**src/rtl/alu_pkg.sv**
```systemverilog
// ----------------------------------------------------------------------------
// alu_pkg : shared ALU opcodes, datapath widths and forwarding helper
// Rev 1.0 : initial release
// ----------------------------------------------------------------------------
`default_nettype none

package alu_pkg;

  localparam int DW = 32;
  localparam int RW = 5;
  localparam int SW = 6;

  localparam logic [RW-1:0] REG_ZERO = 5'd0;
  localparam logic [RW-1:0] REG_RA   = 5'd31;

  typedef enum logic [2:0] {
    ALU_AND = 3'b000,
    ALU_OR  = 3'b001,
    ALU_ADD = 3'b010,
    ALU_NOR = 3'b011,
    ALU_SLL = 3'b100,
    ALU_SRL = 3'b101,
    ALU_SUB = 3'b110
  } alu_op_e;

  // $0 is hard-wired, so a write to it never supplies a forwarded value.
  function automatic logic is_fwd_match(input logic          regwrite,
                                        input logic [RW-1:0] rd,
                                        input logic [RW-1:0] src);
    return regwrite && (rd != REG_ZERO) && (rd == src);
  endfunction

endpackage

`default_nettype wire

```
**src/rtl/fwd_mux.sv**
```systemverilog
// ----------------------------------------------------------------------------
// fwd_mux : one operand forwarding selector (EX/MEM over MEM/WB over regfile)
// Rev 1.0 : initial release
// ----------------------------------------------------------------------------
`default_nettype none

module fwd_mux
  import alu_pkg::*;
#(
  parameter int DW = alu_pkg::DW,
  parameter int RW = alu_pkg::RW
) (
  input  logic [RW-1:0] src_reg,
  input  logic [DW-1:0] src_data,
  input  logic          exmem_regwrite,
  input  logic [RW-1:0] exmem_rd,
  input  logic [DW-1:0] exmem_result,
  input  logic          memwb_regwrite,
  input  logic [RW-1:0] memwb_rd,
  input  logic [DW-1:0] memwb_result,
  output logic [DW-1:0] fwd_data
);

  // Later assignment wins, so the younger EX/MEM producer takes priority.
  always_comb begin
    fwd_data = src_data;
    if (is_fwd_match(memwb_regwrite, memwb_rd, src_reg)) fwd_data = memwb_result;
    if (is_fwd_match(exmem_regwrite, exmem_rd, src_reg)) fwd_data = exmem_result;
  end

endmodule

`default_nettype wire

```
**src/rtl/id_ex_stage.sv**
```systemverilog
// ----------------------------------------------------------------------------
// id_ex_stage : ID/EX pipeline register, operand forwarding, load-use bubble
// Option      : ID_EX_FORWARD_EN enables forwarding and load-use detection
// Rev 1.0     : initial release
// ----------------------------------------------------------------------------
`default_nettype none

module id_ex_stage
  import alu_pkg::*;
#(
  parameter int DW = alu_pkg::DW,
  parameter int RW = alu_pkg::RW,
  parameter int SW = alu_pkg::SW
) (
  input  logic          clk,
  input  logic          reset,
  input  logic          stall,
  input  logic          flush,
  input  logic          id_valid,
  input  logic [RW-1:0] id_rs,
  input  logic [RW-1:0] id_rt,
  input  logic [RW-1:0] id_rd_dst,
  input  logic [DW-1:0] id_rs_data,
  input  logic [DW-1:0] id_rt_data,
  input  logic [DW-1:0] id_imm,
  input  logic [DW-1:0] id_pc4,
  input  logic          id_alusrc,
  input  logic [2:0]    id_alu_control,
  input  logic [SW-1:0] id_shamt,
  input  logic          id_regwrite,
  input  logic          id_memread,
  input  logic          id_memwrite,
  input  logic          id_memtoreg,
  input  logic          id_jal,
  input  logic          exmem_regwrite,
  input  logic [RW-1:0] exmem_rd,
  input  logic [DW-1:0] exmem_result,
  input  logic          memwb_regwrite,
  input  logic [RW-1:0] memwb_rd,
  input  logic [DW-1:0] memwb_result,
  output logic [DW-1:0] alu_a,
  output logic [DW-1:0] alu_b,
  output logic [2:0]    alu_control,
  output logic [SW-1:0] alu_shamt,
  output logic [DW-1:0] ex_store_data,
  output logic [RW-1:0] ex_rd_dst,
  output logic [DW-1:0] ex_pc4,
  output logic          ex_valid,
  output logic          ex_regwrite,
  output logic          ex_memread,
  output logic          ex_memwrite,
  output logic          ex_memtoreg,
  output logic          ex_jal,
  output logic          load_use_stall
);

  logic [RW-1:0] ex_rs;
  logic [RW-1:0] ex_rt;
  logic [DW-1:0] ex_rs_data;
  logic [DW-1:0] ex_rt_data;
  logic [DW-1:0] ex_imm;
  logic          ex_alusrc;
  logic [DW-1:0] fwd_rs;
  logic [DW-1:0] fwd_rt;
  logic          exmem_we;
  logic          memwb_we;

`ifdef ID_EX_FORWARD_EN
  assign exmem_we = exmem_regwrite;
  assign memwb_we = memwb_regwrite;
  assign load_use_stall = ex_valid && ex_memread && (ex_rd_dst != REG_ZERO) && id_valid &&
                          ((ex_rd_dst == id_rs) || (ex_rd_dst == id_rt));
`else
  // Without forwarding the selectors never match; software schedules nops.
  logic unused_fwd;
  assign exmem_we       = 1'b0;
  assign memwb_we       = 1'b0;
  assign load_use_stall = 1'b0;
  assign unused_fwd     = exmem_regwrite ^ memwb_regwrite;
`endif

  always_ff @(posedge clk) begin
    if (reset || (!stall && (flush || load_use_stall))) begin
      ex_valid    <= 1'b0;
      ex_rs       <= '0;
      ex_rt       <= '0;
      ex_rd_dst   <= '0;
      ex_rs_data  <= '0;
      ex_rt_data  <= '0;
      ex_imm      <= '0;
      ex_pc4      <= '0;
      ex_alusrc   <= 1'b0;
      alu_control <= ALU_AND;
      alu_shamt   <= '0;
      ex_regwrite <= 1'b0;
      ex_memread  <= 1'b0;
      ex_memwrite <= 1'b0;
      ex_memtoreg <= 1'b0;
      ex_jal      <= 1'b0;
    end else if (!stall) begin
      ex_valid    <= id_valid;
      ex_rs       <= id_rs;
      ex_rt       <= id_rt;
      ex_rd_dst   <= id_rd_dst;
      ex_rs_data  <= id_rs_data;
      ex_rt_data  <= id_rt_data;
      ex_imm      <= id_imm;
      ex_pc4      <= id_pc4;
      ex_alusrc   <= id_alusrc;
      alu_control <= id_alu_control;
      alu_shamt   <= id_shamt;
      ex_regwrite <= id_regwrite;
      ex_memread  <= id_memread;
      ex_memwrite <= id_memwrite;
      ex_memtoreg <= id_memtoreg;
      ex_jal      <= id_jal;
    end
  end

  fwd_mux #(.DW(DW), .RW(RW)) u_fwd_rs (
    .src_reg        (ex_rs),
    .src_data       (ex_rs_data),
    .exmem_regwrite (exmem_we),
    .exmem_rd       (exmem_rd),
    .exmem_result   (exmem_result),
    .memwb_regwrite (memwb_we),
    .memwb_rd       (memwb_rd),
    .memwb_result   (memwb_result),
    .fwd_data       (fwd_rs)
  );

  fwd_mux #(.DW(DW), .RW(RW)) u_fwd_rt (
    .src_reg        (ex_rt),
    .src_data       (ex_rt_data),
    .exmem_regwrite (exmem_we),
    .exmem_rd       (exmem_rd),
    .exmem_result   (exmem_result),
    .memwb_regwrite (memwb_we),
    .memwb_rd       (memwb_rd),
    .memwb_result   (memwb_result),
    .fwd_data       (fwd_rt)
  );

  // Stores always need the forwarded rt, even when the ALU takes the immediate.
  assign alu_a         = fwd_rs;
  assign alu_b         = ex_alusrc ? ex_imm : fwd_rt;
  assign ex_store_data = fwd_rt;

endmodule

`default_nettype wire

```
**config.mk**
```make
export PLATFORM = asap7
export DESIGN_NAME = id_ex_stage
export DESIGN_NICKNAME = d
export VERILOG_FILES = /design/src/rtl/alu_pkg.sv /design/src/rtl/fwd_mux.sv /design/src/rtl/id_ex_stage.sv
export SDC_FILE = /design/constraint.sdc
export NUM_CORES = 1
export LEC_CHECK = 0
export BUFFER_PORTS_ARGS = -buffer_cell BUFx3_ASAP7_75t_R
export CORE_MARGIN = 1
export CORE_UTILIZATION = 42
export CORNER = TC
export CTS_CLUSTER_SIZE = 20
export DETAILED_ROUTE_END_ITERATION = 10
export GPL_ROUTABILITY_DRIVEN = 0
export GPL_TIMING_DRIVEN = 0
export PLACE_DENSITY = 0.78
export SETUP_SLACK_MARGIN = 10.0
export SLEW_MARGIN = 20
export SYNTH_ARGS = -nofsm -noshare
export SYNTH_HDL_FRONTEND = slang
export SYNTH_SLANG_ARGS = --single-unit
export TNS_END_PERCENT = 100
```
**constraint.sdc**
```tcl
# times in ps, capacitances in fF
create_clock -name clk -period 180 [get_ports clk]
set_input_delay 36 -clock clk [delete_from_list [all_inputs] [get_ports clk]]
set_output_delay 36 -clock clk [all_outputs]
set_load 0.5 [all_outputs]
```
# --- Word-level counts from Yosys, hierarchy flattened ---
# Cells that the tools add are included.
word_totals:
  reg_bits: 149
  wordCells: 18
  inputBits: 239
classes:
  mux: 1
  n_reduce_logical: 3
ops:
  columns: ["operator", "n"]
  rows:
  - ["2-to-1 mux 32 bit", 1]
  - ["logical AND 1 bit", 1]
  - ["zero test 1 bit", 1]
  - ["logical OR 1 bit", 1]

# --- Logic depth before layout (Yosys ltp) ---
# Gate-level depths: netlist of run 1.
logic_depth:
  depth_word: 3
  ltp_mapped: 4
  depth_no_buf: 3

# --- Hierarchy ---
# Synthesis of run 1 repeated with hierarchy kept, for this count alone.
unflattened:
  hier_cells: 1107
  hier_area_um2: 142.417
by_module_without_submodules:
  columns: ["mod", "area_each_um2", "seq_area_each_um2", "cells_per_inst", "instances"]
  rows:
  - ["id_ex_stage", 98.502, 46.364, 749, 1]
  - ["fwd_mux", 21.957, 0.000, 179, 2]

# --- Least setup slack after synthesis of run 1 ---
# OpenSTA, ideal clock, no wires.
synth_timing:
  path_type: "reg2out"
  from: "reg ex_alusrc"
  to: "out alu_b[0]"
  stages_incl_launch_ff: 5
  path_buffers: 2
  path_slack_ps: -12.3
  arrival_ps: 156.3
  t_required_ps: 144.0
  path_cell_list: "DFFHQNx1 BUFx2 BUFx3 NAND2x1 OA21x2"
synth_via:
  elab_chain_len: 1
synth_lines:
  columns: ["item", "line_no", "source"]
  rows:
  - ["from (decl)", "id_ex_stage.sv:62", "logic ex_alusrc;"]
  - ["from (signal assigned)", "id_ex_stage.sv:109", "ex_alusrc <= id_alusrc;"]
  - ["2-to-1 mux 32 bit", "id_ex_stage.sv:146", "assign alu_b = ex_alusrc ? ex_imm : fwd_rt;"]
  - ["to (decl)", "id_ex_stage.sv:42", "output logic [DW-1:0] alu_b,"]
# No other way between the ends.

# --- Final worst setup path of run 1 ---
layout_timing:
  from: "reg ex_alusrc"
  to: "out alu_b[17]"
# The elaborated chain is that of the path after synthesis.

==> out/results.tsv, run 1 <==
stage	metric	value	unit
outcome	status	finished, violations left	
outcome	violations	setup timing	
layout	antenna_cells	0	
drt	vias	9662	
placement	placed_area	123	sq um
layout	fin_cells	1509	
layout	area_growth	65.5	%
clocking	numCtsBuffers	17	
sta	final_hold_viol_count	0	
global_routing	use_m4	6.03	%
die	core_area	217	sq um
clocking	cts_tree	done	
layout	layout_commonest_cell	BUFx3	
die	start_util	43.0	%
global_routing	grt_pass1_wl	4310	microns
logic_synthesis	synth-adder-area-share	0	%
worst_setup_path	critical_path_class	reg -> out	
logic_synthesis	synth-seq-cells	149	
worst_setup_path	crit_chain	BUFx6f -> BUFx12f -> NAND2x1 -> OA21x2 -> BUFx3	
sta	report.final.slew_viol_count	0	
drt	routed_wl	3000	microns
sta	fin_skew	0	ps
die	rows	54	
logic_synthesis	netlist_instances	735	
logic_synthesis	synthXorXnorAreaFrac	0	%
worst_setup_path	cp-end-kind	primary output	
clocking	htree_levels	4	
global_routing	grt_max_degree	17	
logic_synthesis	synth_cell_types	16	
placement	placed_cells	1143	
drt	drtPass1Iterations	4	
clocking	cts.sinks	149	
worst_setup_path	r2r-start	ex_rt_data[9]	
drt	wl_per_cell	1.99	microns
drt	via_per_inst	6.40	
logic_synthesis	ys_warn_count	1	
global_routing	use_m3	23.3	%
layout	layout_common_cells	BUFx3, BUFx2, AO32x1, DFFHQNx1	
clocking	cts_max_path_buffers	2	
logic_synthesis	postSynthAreaPerCell	0.127	sq um
worst_setup_path	critPathLaunchType	flop	
clocking	ctsResizeCount	0	
placement	hpwl	1870	microns
sta	grt_setup_unrepaired	yes	
logic_synthesis	synth_compound_area_share	22.2	%
global_routing	gr-total-overflow	0	
sta	finalSetupViolations	148	
die	pin_count	388	
hold_path	holdCritStartpoint	id_pc4[10]	
worst_setup_path	crit_fanout	10	
sta	setup_tns	-6451	ps
logic_synthesis	synth-seq-area-share	46.7	%
worst_setup_path	cpMaxStageDelayCell	DFFHQNx1	
worst_setup_path	crit_path_start	ex_alusrc	
layout	fin_nets	1627	
run	cap_violations	0	
global_routing	grt_util_m2	24.0	%
worst_setup_path	arrival	253	ps
sta	period_share	160	%
placement	port_buffers	300	
global_routing	grt_pass1_vias	8765	
worst_setup_path	slowest_delay	57	ps
die	dieArea	285	sq um
drt	ant_nets	0	
pwr	p_per_area	16400	nW/um^2
pwr	p_leak	0.163	uW
sta	max_freq	3.47	GHz
logic_synthesis	syn_nets	974	
worst_setup_path	critPathRequiredTime	144	ps
layout	final_area	154	sq um
drt	drcViolationCount	0	
placement	pre_cts_ws	-18.8	ps
layout	drive_gt1_share	65.7	%
global_routing	busiest_layer	M2	
logic_synthesis	netlist_area	93.1	sq um
die	die-height	16.9	microns
sta	fin_ws	-109	ps
logic_synthesis	synth_simple_gate_area_share	17.2	%
clocking	cts-root-buf	BUFx4	
sta	max_slew_margin	81.1	%
clocking	insertion_delay	83	ps
hold_path	min_path_type	in -> reg	
pwr	irDropWorstVdd	6850	uV
global_routing	grt.total_usage	11.8	%
die	dieWidth	16.9	microns
sta	min_period	289	ps
logic_synthesis	synth_comb_area_leader	compound AO/OA/AOI/OAI gates	
sta	tightest_slew	60.6	ps
clocking	clk_pin_slew_worst_paths	20	ps
drt	first_iter_violations	234	
==> stage by stage <==
stage	power [uW]	utilization (%)	hold slack [ps]
finish	2530	71.2	4.91
CTS	2500	68.2	-27.3
global route	2590	71.2	-0.172
global placement	1430	56.8	62.4
detailed placement	1430	56.8	62.5
floorplan	1260	-	46.4
==> power breakdown <==
group | switching (uW) | total [uW] | leakage [uW] | internal, uW
clock | 459 | 1010 | 0.00814 | 547
sequential | 14.5 | 1040 | 0.0331 | 1030
combinational | 180 | 483 | 0.122 | 303
==> repair_timing <==
item / in CTS / in global routing
hold endpoints to repair: 149 / 35
hold buffers: 238 / 65
setup buffers: 13 / 18
pin swaps: 0 / 0
endpoints found under the setup margin: 148 / 148
==> kinds of logic after synthesis <==
group | Yosys count
buffers and inverters | 222
other | 1
flip-flops | 149
AND/OR/NAND/NOR | 182
AO/OA/AOI/OAI | 181
==> path summary, 6_finish.rpt <==
kind	end	slack [ps]	depth (start not counted)
worst max-delay path	alu_b[17]	-109	5
worst min-delay path	ex_pc4[10]	5	4
worst max register to register	ex_rt_data[9]	18	5
worst min register to register	ex_imm[25]	80	3
==> cell type report <==
type / instances / area [sq um]
Fill cell: 872 / 62.5
Clock inverter: 12 / 1.91
Sequential cell: 149 / 43.4
Timing Repair Buffer: 634 / 51.1
Tap cell: 108 / 3.15
Multi-Input combinational cell: 363 / 36.6
Inverter: 150 / 6.60
Buffer: 72 / 6.85
Tie cell: 1 / 0.0437
Clock buffer: 20 / 4.32
==> flip-flops by register name, indices dropped and copies added, names as in the netlist, 3 cells and up <==
| register | cells |
|---|---|
| alu_control | 3 |
| alu_shamt | 6 |
| ex_imm | 32 |
| ex_pc4 | 32 |
| ex_rd_dst | 5 |
| ex_rs_data | 32 |
| ex_rt_data | 32 |
==> cells in the mapped netlist, drive strengths merged <==
cell type  instances  area [sq um]
INV              150          6.60
TIELO              1        0.0437
AO32             149          17.4
DFFHQN           149          43.4
OA21              32          3.27
AND2             148          12.9
BUF               72          6.39
NAND2             32          2.80
NOR2               2         0.233
==> metal layers <==
| layer | vias to the layer above | routed length [microns] |
|---|---|---|
| M7 | - | 0 |
| M6 | 0 | 0 |
| M5 | 0 | 165 |
| M4 | 194 | 383 |
| M3 | 761 | 1480 |
| M2 | 4930 | 967 |
| M1 | 3777 | - |
==> worst max-delay path: cells and delay by family (launching register included) <==
family | cells | cell delay, ps
buffers and inverters | 3 | 69
and+or+nand+nor | 1 | 14
DFF | 1 | 57
AOI/OAI and AO/OA | 1 | 23
Power figures use the tool's default switching activity.
==> inputs of run 2 (changes only) <==
--- a/config.mk
+++ b/config.mk
@@ -13,6 +13,7 @@
 export DETAILED_ROUTE_END_ITERATION = 10
 export GPL_ROUTABILITY_DRIVEN = 0
 export GPL_TIMING_DRIVEN = 0
+export HOLD_SLACK_MARGIN = 5.0
 export PLACE_DENSITY = 0.78
 export SETUP_SLACK_MARGIN = 10.0
 export SLEW_MARGIN = 20
==> run 2 against run 1 <==
Effect of this change:
- register-to-register slack worse by 5 ps
- final area up 5.8%
- the flow still finishes with violations (setup timing)
- first-iteration DRC count increased by 9.4%
- largest cell class unchanged
- largest power group unchanged
==> out/results.tsv, run 2 (synthesis results as in run 1) <==
stage	metric	value	unit	change
worst_setup_path	critPathBufInv	3		unchanged
global_routing	grt_max_degree	17		unchanged
die	rows	54		unchanged
worst_setup_path	rrSetupSlack	13	ps	was 18 ps
worst_setup_path	critical_path_class	reg -> out		unchanged
layout	layout_commonest_cell	BUFx2		was BUFx3
clocking	cts_max_path_buffers	2		unchanged
sta	fin_ws	-109	ps	about the same
worst_setup_path	arrival	253	ps	about the same
sta	whs	9.22	ps	was 4.91 ps
sta	max_freq	3.46	GHz	was 3.47 GHz
pwr	switching_share	26.0	%	was 25.8%
pwr	irDropWorstVdd	6860	uV	was 6850 uV
pwr	internal-power	1900	uW	was 1880 uW
sta	max_slew_margin	81.0	%	was 81.1%
worst_setup_path	slowest_delay	57	ps	about the same
die	dieArea	285	sq um	unchanged
worst_setup_path	cp-end-kind	primary output		unchanged
sta	period_share	161	%	was 160%
outcome	status	finished, violations left		unchanged
drt	drtPass1Iterations	4		unchanged
outcome	violations	setup timing		unchanged
pwr	pwr-share-comb	20.3	%	was 19.1%
worst_setup_path	timing.rr.end	ex_rt_data[7]		was ex_rt_data[9]
sta	final_hold_viol_count	0		unchanged
sta	setup_tns	-6694	ps	was -6451 ps
die	dieWidth	16.9	microns	unchanged
worst_setup_path	critPathRequiredTime	144	ps	about the same
pwr	clkPwrFrac	39.1	%	was 39.7%
sta	tightest_slew	60.9	ps	was 60.6 ps
run	cap_violations	0		unchanged
clocking	numCtsBuffers	17		unchanged
sta	finalSetupViolations	148		unchanged
drt	wl_per_cell	2.06	microns	was 1.99 microns
worst_setup_path	r2r-start	ex_rt_data[7]		was ex_rt_data[9]
pwr	p_total	2570	uW	was 2530 uW
placement	hpwl	1870	microns	unchanged
layout	drive_gt1_share	68.5	%	was 65.7%
placement	port_buffers	300		unchanged
drt	first_iter_violations	256		was 234
clocking	htree_levels	4		unchanged
layout	post-route-util	75.3	%	was 71.2%
worst_setup_path	crit_chain	BUFx6f -> BUFx12f -> NAND2x1 -> OA21x2 -> BUFx3		unchanged
pwr	p_per_area	15800	nW/um^2	was 16,400 nW/um^2
hold_path	holdPathStages	4		unchanged
placement	pre_cts_ws	-18.8	ps	unchanged
worst_setup_path	critPathLaunchType	flop		unchanged
worst_setup_path	cpMaxStageDelayCell	DFFHQNx1		unchanged
pwr	p_leak	0.176	uW	was 0.163 uW
global_routing	grt_pass1_wl	4390	microns	was 4310 microns
clocking	cts.sinks	149		unchanged
layout	area_growth	75.0	%	was 65.5%
worst_setup_path	crit_fanout	10		unchanged
drt	drcViolationCount	0		unchanged
layout	layout_common_cells	BUFx2, BUFx3, AO32x1, DFFHQNx1		was BUFx3, BUFx2, AO32x1, DFFHQNx1
sta	report.final.slew_viol_count	0		unchanged
layout	antenna_cells	0		unchanged
global_routing	gr-total-overflow	0		unchanged
clocking	clk_pin_slew_worst_paths	18	ps	was 20 ps
worst_setup_path	reg2reg_depth	5		unchanged
pwr	p_switching	669	uW	was 653 uW
hold_path	holdCritStartpoint	id_imm[23]		was id_pc4[10]
die	start_util	43.0	%	unchanged
hold_path	whs_endpoint	ex_imm[23]		was ex_pc4[10]
hold_path	min_path_type	in -> reg		unchanged
sta	min_period	289	ps	about the same
clocking	cts_tree	done		unchanged
drt	via_per_inst	6.45		was 6.40
sta	grt_setup_unrepaired	yes		unchanged
sta	fin_skew	0	ps	unchanged
die	die-height	16.9	microns	unchanged
drt	routed_wl	3350	microns	was 3000 microns
die	core_area	217	sq um	unchanged
pwr	seqPwrFrac	40.5	%	was 41.2%
worst_setup_path	cp_top_family	buffers and inverters		unchanged
layout	fin_nets	1748		was 1,627
die	pin_count	388		unchanged
global_routing	grt.total_usage	12.1	%	was 11.8%
drt	ant_nets	0		unchanged
global_routing	grt_pass1_vias	8817		was 8,765
drt	vias	10500		was 9,662
clocking	insertion_delay	84	ps	was 83 ps
clocking	cts-root-buf	BUFx4		unchanged
==> run 2: cell types whose count changed in the layout (fill, tap and decap cells not counted) <==
cell,previous run,this run
BUFx3,346,350
BUFx2,342,459
==> run 2: timing repair <==
| action | CTS | global route |
|---|---|---|
| cloned | 0 | 0 |
| hold buffers | 238 | 184 |
| resized for setup | 0 | 2 |
| setup endpoints to repair | 148 | 148 |
| endpoints found under the hold margin | 149 | 87 |
| pin swaps | 0 | 1 |
| setup buffers | 13 | 20 |
==> run 2: how the worst max path moves through the flow <==
| stage | from | end | slack (ps) | depth (start not counted) |
|---|---|---|---|---|
| final | ex_alusrc | alu_b[8] | -109 | 5 |
| after global placement | ex_alusrc | alu_b[8] | -18 | 5 |
| after global routing | ex_alusrc | alu_b[10] | -122 | 5 |
| after floorplan | ex_alusrc | alu_b[0] | 8 | 4 |
| after detailed placement | ex_alusrc | alu_b[8] | -19 | 5 |
| after CTS | ex_alusrc | alu_b[8] | -110 | 5 |
==> run 2: layer usage <==
layer	part of all wire (%)	global-route usage, %	wire length (microns)
M3	50	24.0	1690
M6	0	0	0
M4	13	6.29	444
M7	0	0	0
M5	6.3	5.03	212
M2	30	24.1	1010
==> run 2: metrics by stage <==
stage	std cells	area [sq um]
2_1_floorplan	735	93.6
3_3_place_gp	1143	123
3_5_place_dp	1143	123
4_1_cts	1426	148
5_1_grt	1630	163
6_report	1630	163
==> run 2: power groups by stage <==
stage	Clock, uW	Sequential [uW]	Combinational, uW
after floorplan	0	1070	181
after global placement	0	1080	349
after detailed placement	0	1080	350
after CTS	1010	1040	438
after global routing	1040	1040	543
final	1010	1040	523
==> run 2: final cells by class <==
class	count	area, sq um
timing repair buffer	755	60.0
inverter	150	6.60
tap	108	3.15
clock buffer	20	4.32
multi-input combinational	363	36.6
sequential	149	43.4
buffer	72	6.85
fill	816	53.6
clock inverter	12	1.91
tie	1	0.0437
==> run 2: worst reg2reg max path, stage by stage, from the launching register on <==
cell      delay, ps
DFFHQNx1         56
INVx1            18
BUFx3            21
AND2x2           20
AO32x1           24
BUFx2            18
==> inputs of run 3 (changes only) <==
--- a/config.mk
+++ b/config.mk
@@ -6,6 +6,7 @@
 export NUM_CORES = 1
 export LEC_CHECK = 0
 export BUFFER_PORTS_ARGS = -buffer_cell BUFx3_ASAP7_75t_R
+export CORE_ASPECT_RATIO = 0.5
 export CORE_MARGIN = 1
 export CORE_UTILIZATION = 42
 export CORNER = TC
==> run 3 against run 2 <==
Effect of this change:
- the flow still finishes with violations (setup timing)
- clock power fell by 9%
- maximum frequency fell by 0.82%
- sequential share of layout area rose by 0.12 points
- first-iteration DRC count rose by 15%
- routed wire length rose by 8.8%
- critical endpoint is now alu_b[23]
- largest cell class unchanged
- largest power group unchanged
==> out/results.tsv, run 3 (synthesis results as in run 1) <==
stage	metric	value	unit	change
drt	first_iter_violations	294		was 256
pwr	clkPwrFrac	36.7	%	was 39.1%
layout	drive_gt1_share	68.9	%	was 68.5%
global_routing	grt_pass1_vias	9252		was 8,817
worst_setup_path	critical_path_class	reg -> out		unchanged
die	die-height	12.5	microns	was 16.9 microns
drt	drtPass1Iterations	4		unchanged
worst_setup_path	timing.rr.end	ex_alusrc		was ex_rt_data[7]
placement	port_buffers	300		unchanged
clocking	cts-root-buf	BUFx4		unchanged
die	rows	38		was 54
sta	max_slew_margin	80.1	%	was 81.0%
worst_setup_path	r2r-start	ex_alusrc		was ex_rt_data[7]
die	pin_count	388		unchanged
layout	final_area	162	sq um	was 163 sq um
worst_setup_path	cp-end-kind	primary output		unchanged
global_routing	grt.total_usage	12.3	%	was 12.1%
worst_setup_path	crit_fanout	10		unchanged
sta	tightest_slew	63.8	ps	was 60.9 ps
drt	wl_m3	1880	microns	was 1690 microns
clocking	cts.sinks	149		unchanged
hold_path	holdPathStages	4		unchanged
clocking	insertion_delay	84	ps	about the same
pwr	irDropWorstVdd	8440	uV	was 6860 uV
drt	vias	10900		was 10,500
placement	placed_area	122	sq um	was 123 sq um
worst_setup_path	critPathRequiredTime	144	ps	about the same
placement	pre_cts_ws	-19.3	ps	was -18.8 ps
hold_path	min_path_type	in -> reg		unchanged
hold_path	whs_endpoint	ex_imm[9]		was ex_imm[23]
die	dieWidth	23.1	microns	was 16.9 microns
clocking	cts_tree	done		unchanged
pwr	seqPwrFrac	41.8	%	was 40.5%
sta	whs	10.6	ps	was 9.22 ps
die	dieArea	289	sq um	was 285 sq um
drt	ant_nets	0		unchanged
outcome	status	finished, violations left		unchanged
die	core_area	216	sq um	was 217 sq um
worst_setup_path	critPathLaunchType	flop		unchanged
layout	post-route-util	75.3	%	about the same
pwr	pwr-share-comb	21.5	%	was 20.3%
drt	routed_wl	3650	microns	was 3350 microns
drt	wl_per_cell	2.26	microns	was 2.06 microns
outcome	violations	setup timing		unchanged
layout	antenna_cells	0		unchanged
sta	max_freq	3.43	GHz	was 3.46 GHz
clocking	clk_pin_slew_worst_paths	15	ps	was 18 ps
sta	grt_setup_unrepaired	yes		unchanged
sta	report.final.slew_viol_count	0		unchanged
clocking	numCtsBuffers	17		unchanged
clocking	htree_levels	4		unchanged
placement	hpwl	2030	microns	was 1870 microns
pwr	p_leak	0.175	uW	was 0.176 uW
placement	placed_cells	1111		was 1,143
global_routing	grt_max_degree	17		unchanged
layout	area_growth	74.2	%	was 75.0%
sta	fin_skew	0	ps	unchanged
pwr	switching_share	23.9	%	was 26.0%
die	start_util	43.2	%	was 43.0%
global_routing	grt_pass1_wl	4460	microns	was 4390 microns
sta	fin_ws	-112	ps	was -109 ps
layout	layout_common_cells	BUFx2, BUFx3, AO32x1, DFFHQNx1		unchanged
layout	layout_commonest_cell	BUFx2		unchanged
hold_path	holdCritStartpoint	id_imm[9]		was id_imm[23]
worst_setup_path	arrival	256	ps	was 253 ps
sta	final_hold_viol_count	0		unchanged
sta	min_period	292	ps	was 289 ps
worst_setup_path	reg2reg_depth	5		unchanged
pwr	p_per_area	15500	nW/um^2	was 15,800 nW/um^2
run	cap_violations	0		unchanged
drt	drcViolationCount	0		unchanged
sta	finalSetupViolations	148		unchanged
layout	fin_cells	1614		was 1,630
clocking	cts_max_path_buffers	2		unchanged
drt	via_per_inst	6.73		was 6.45
sta	period_share	162	%	was 161%
global_routing	gr-total-overflow	0		unchanged
drt	m4_length	386	microns	was 444 microns
drt	wl_m2	1050	microns	was 1010 microns
pwr	internal-power	1910	uW	was 1900 uW
pwr	p_switching	599	uW	was 669 uW
layout	fin_nets	1764		was 1,748
worst_setup_path	rrSetupSlack	7	ps	was 13 ps
run 3: cell types whose count changed in the layout (fill, tap and decap cells not counted), sizes merged:
cell / change
BUF: +28
CKINVDC: -3
INV: -9
run 3: per-stage QoR:
stage / setup TNS (ps) / power [uW]
after floorplan: 0 / 1260
after global placement: -1707 / 1430
after detailed placement: -1732 / 1430
after CTS: -6666 / 2400
after global routing: -8192 / 2550
final: -6805 / 2510
run 3: worst max-delay path by stage:
stage              start        end  slack, ps  cells past startpoint
2_1_floorplan  ex_alusrc   alu_b[0]          8                      4
3_3_place_gp   ex_alusrc  alu_b[21]        -18                      4
3_5_place_dp   ex_alusrc  alu_b[21]        -19                      4
4_1_cts        ex_alusrc   alu_b[5]       -106                      5
5_1_grt        ex_alusrc  alu_b[23]       -120                      4
6_report       ex_alusrc  alu_b[23]       -112                      4
run 3: layout make-up:
cell class              instances  area, sq um
multi-input cells             363         36.7
clock buffers                  32         5.07
flip-flops and latches        149         43.4
tie cells                       1       0.0437
fillers                       833         53.3
plain buffers                  72         6.87
inverters                     150         6.60
repair buffers                771         61.2
well taps                      76         2.22
run 3: worst max-delay path: stages (launching register included):
cell and delay (ps):
DFFHQNx1 59, BUFx6f 30, BUFx3 30, OA21x2 29
BUFx3 19
run 3: what timing repair did:
action | in CTS | in global routing
setup endpoints to repair | 148 | 149
setup buffers | 17 | 14
hold buffers | 234 | 206
pin swaps | 0 | 2
cloned | 0 | 0
hold endpoints to repair | 149 | 118
gates resized for setup | 3 | 2
run 3: per-layer routing:
metal	vias up	GRT usage [%]	share of wire, %
M2	5465	22.8	29
M1	4051	-	-
M4	331	4.54	11
M7	-	0	0
M3	1008	26.6	51
M6	0	0	0
M5	0	6.44	9.2
run 3: power groups by stage:
stage                     registers, uW  clock network (uW)  logic (uW)
after floorplan                    1070                   0         181
after global placement             1080                   0         349
after detailed placement           1080                   0         352
after CTS                          1050                 912         444
after global routing               1050                 948         557
final                              1050                 921         539
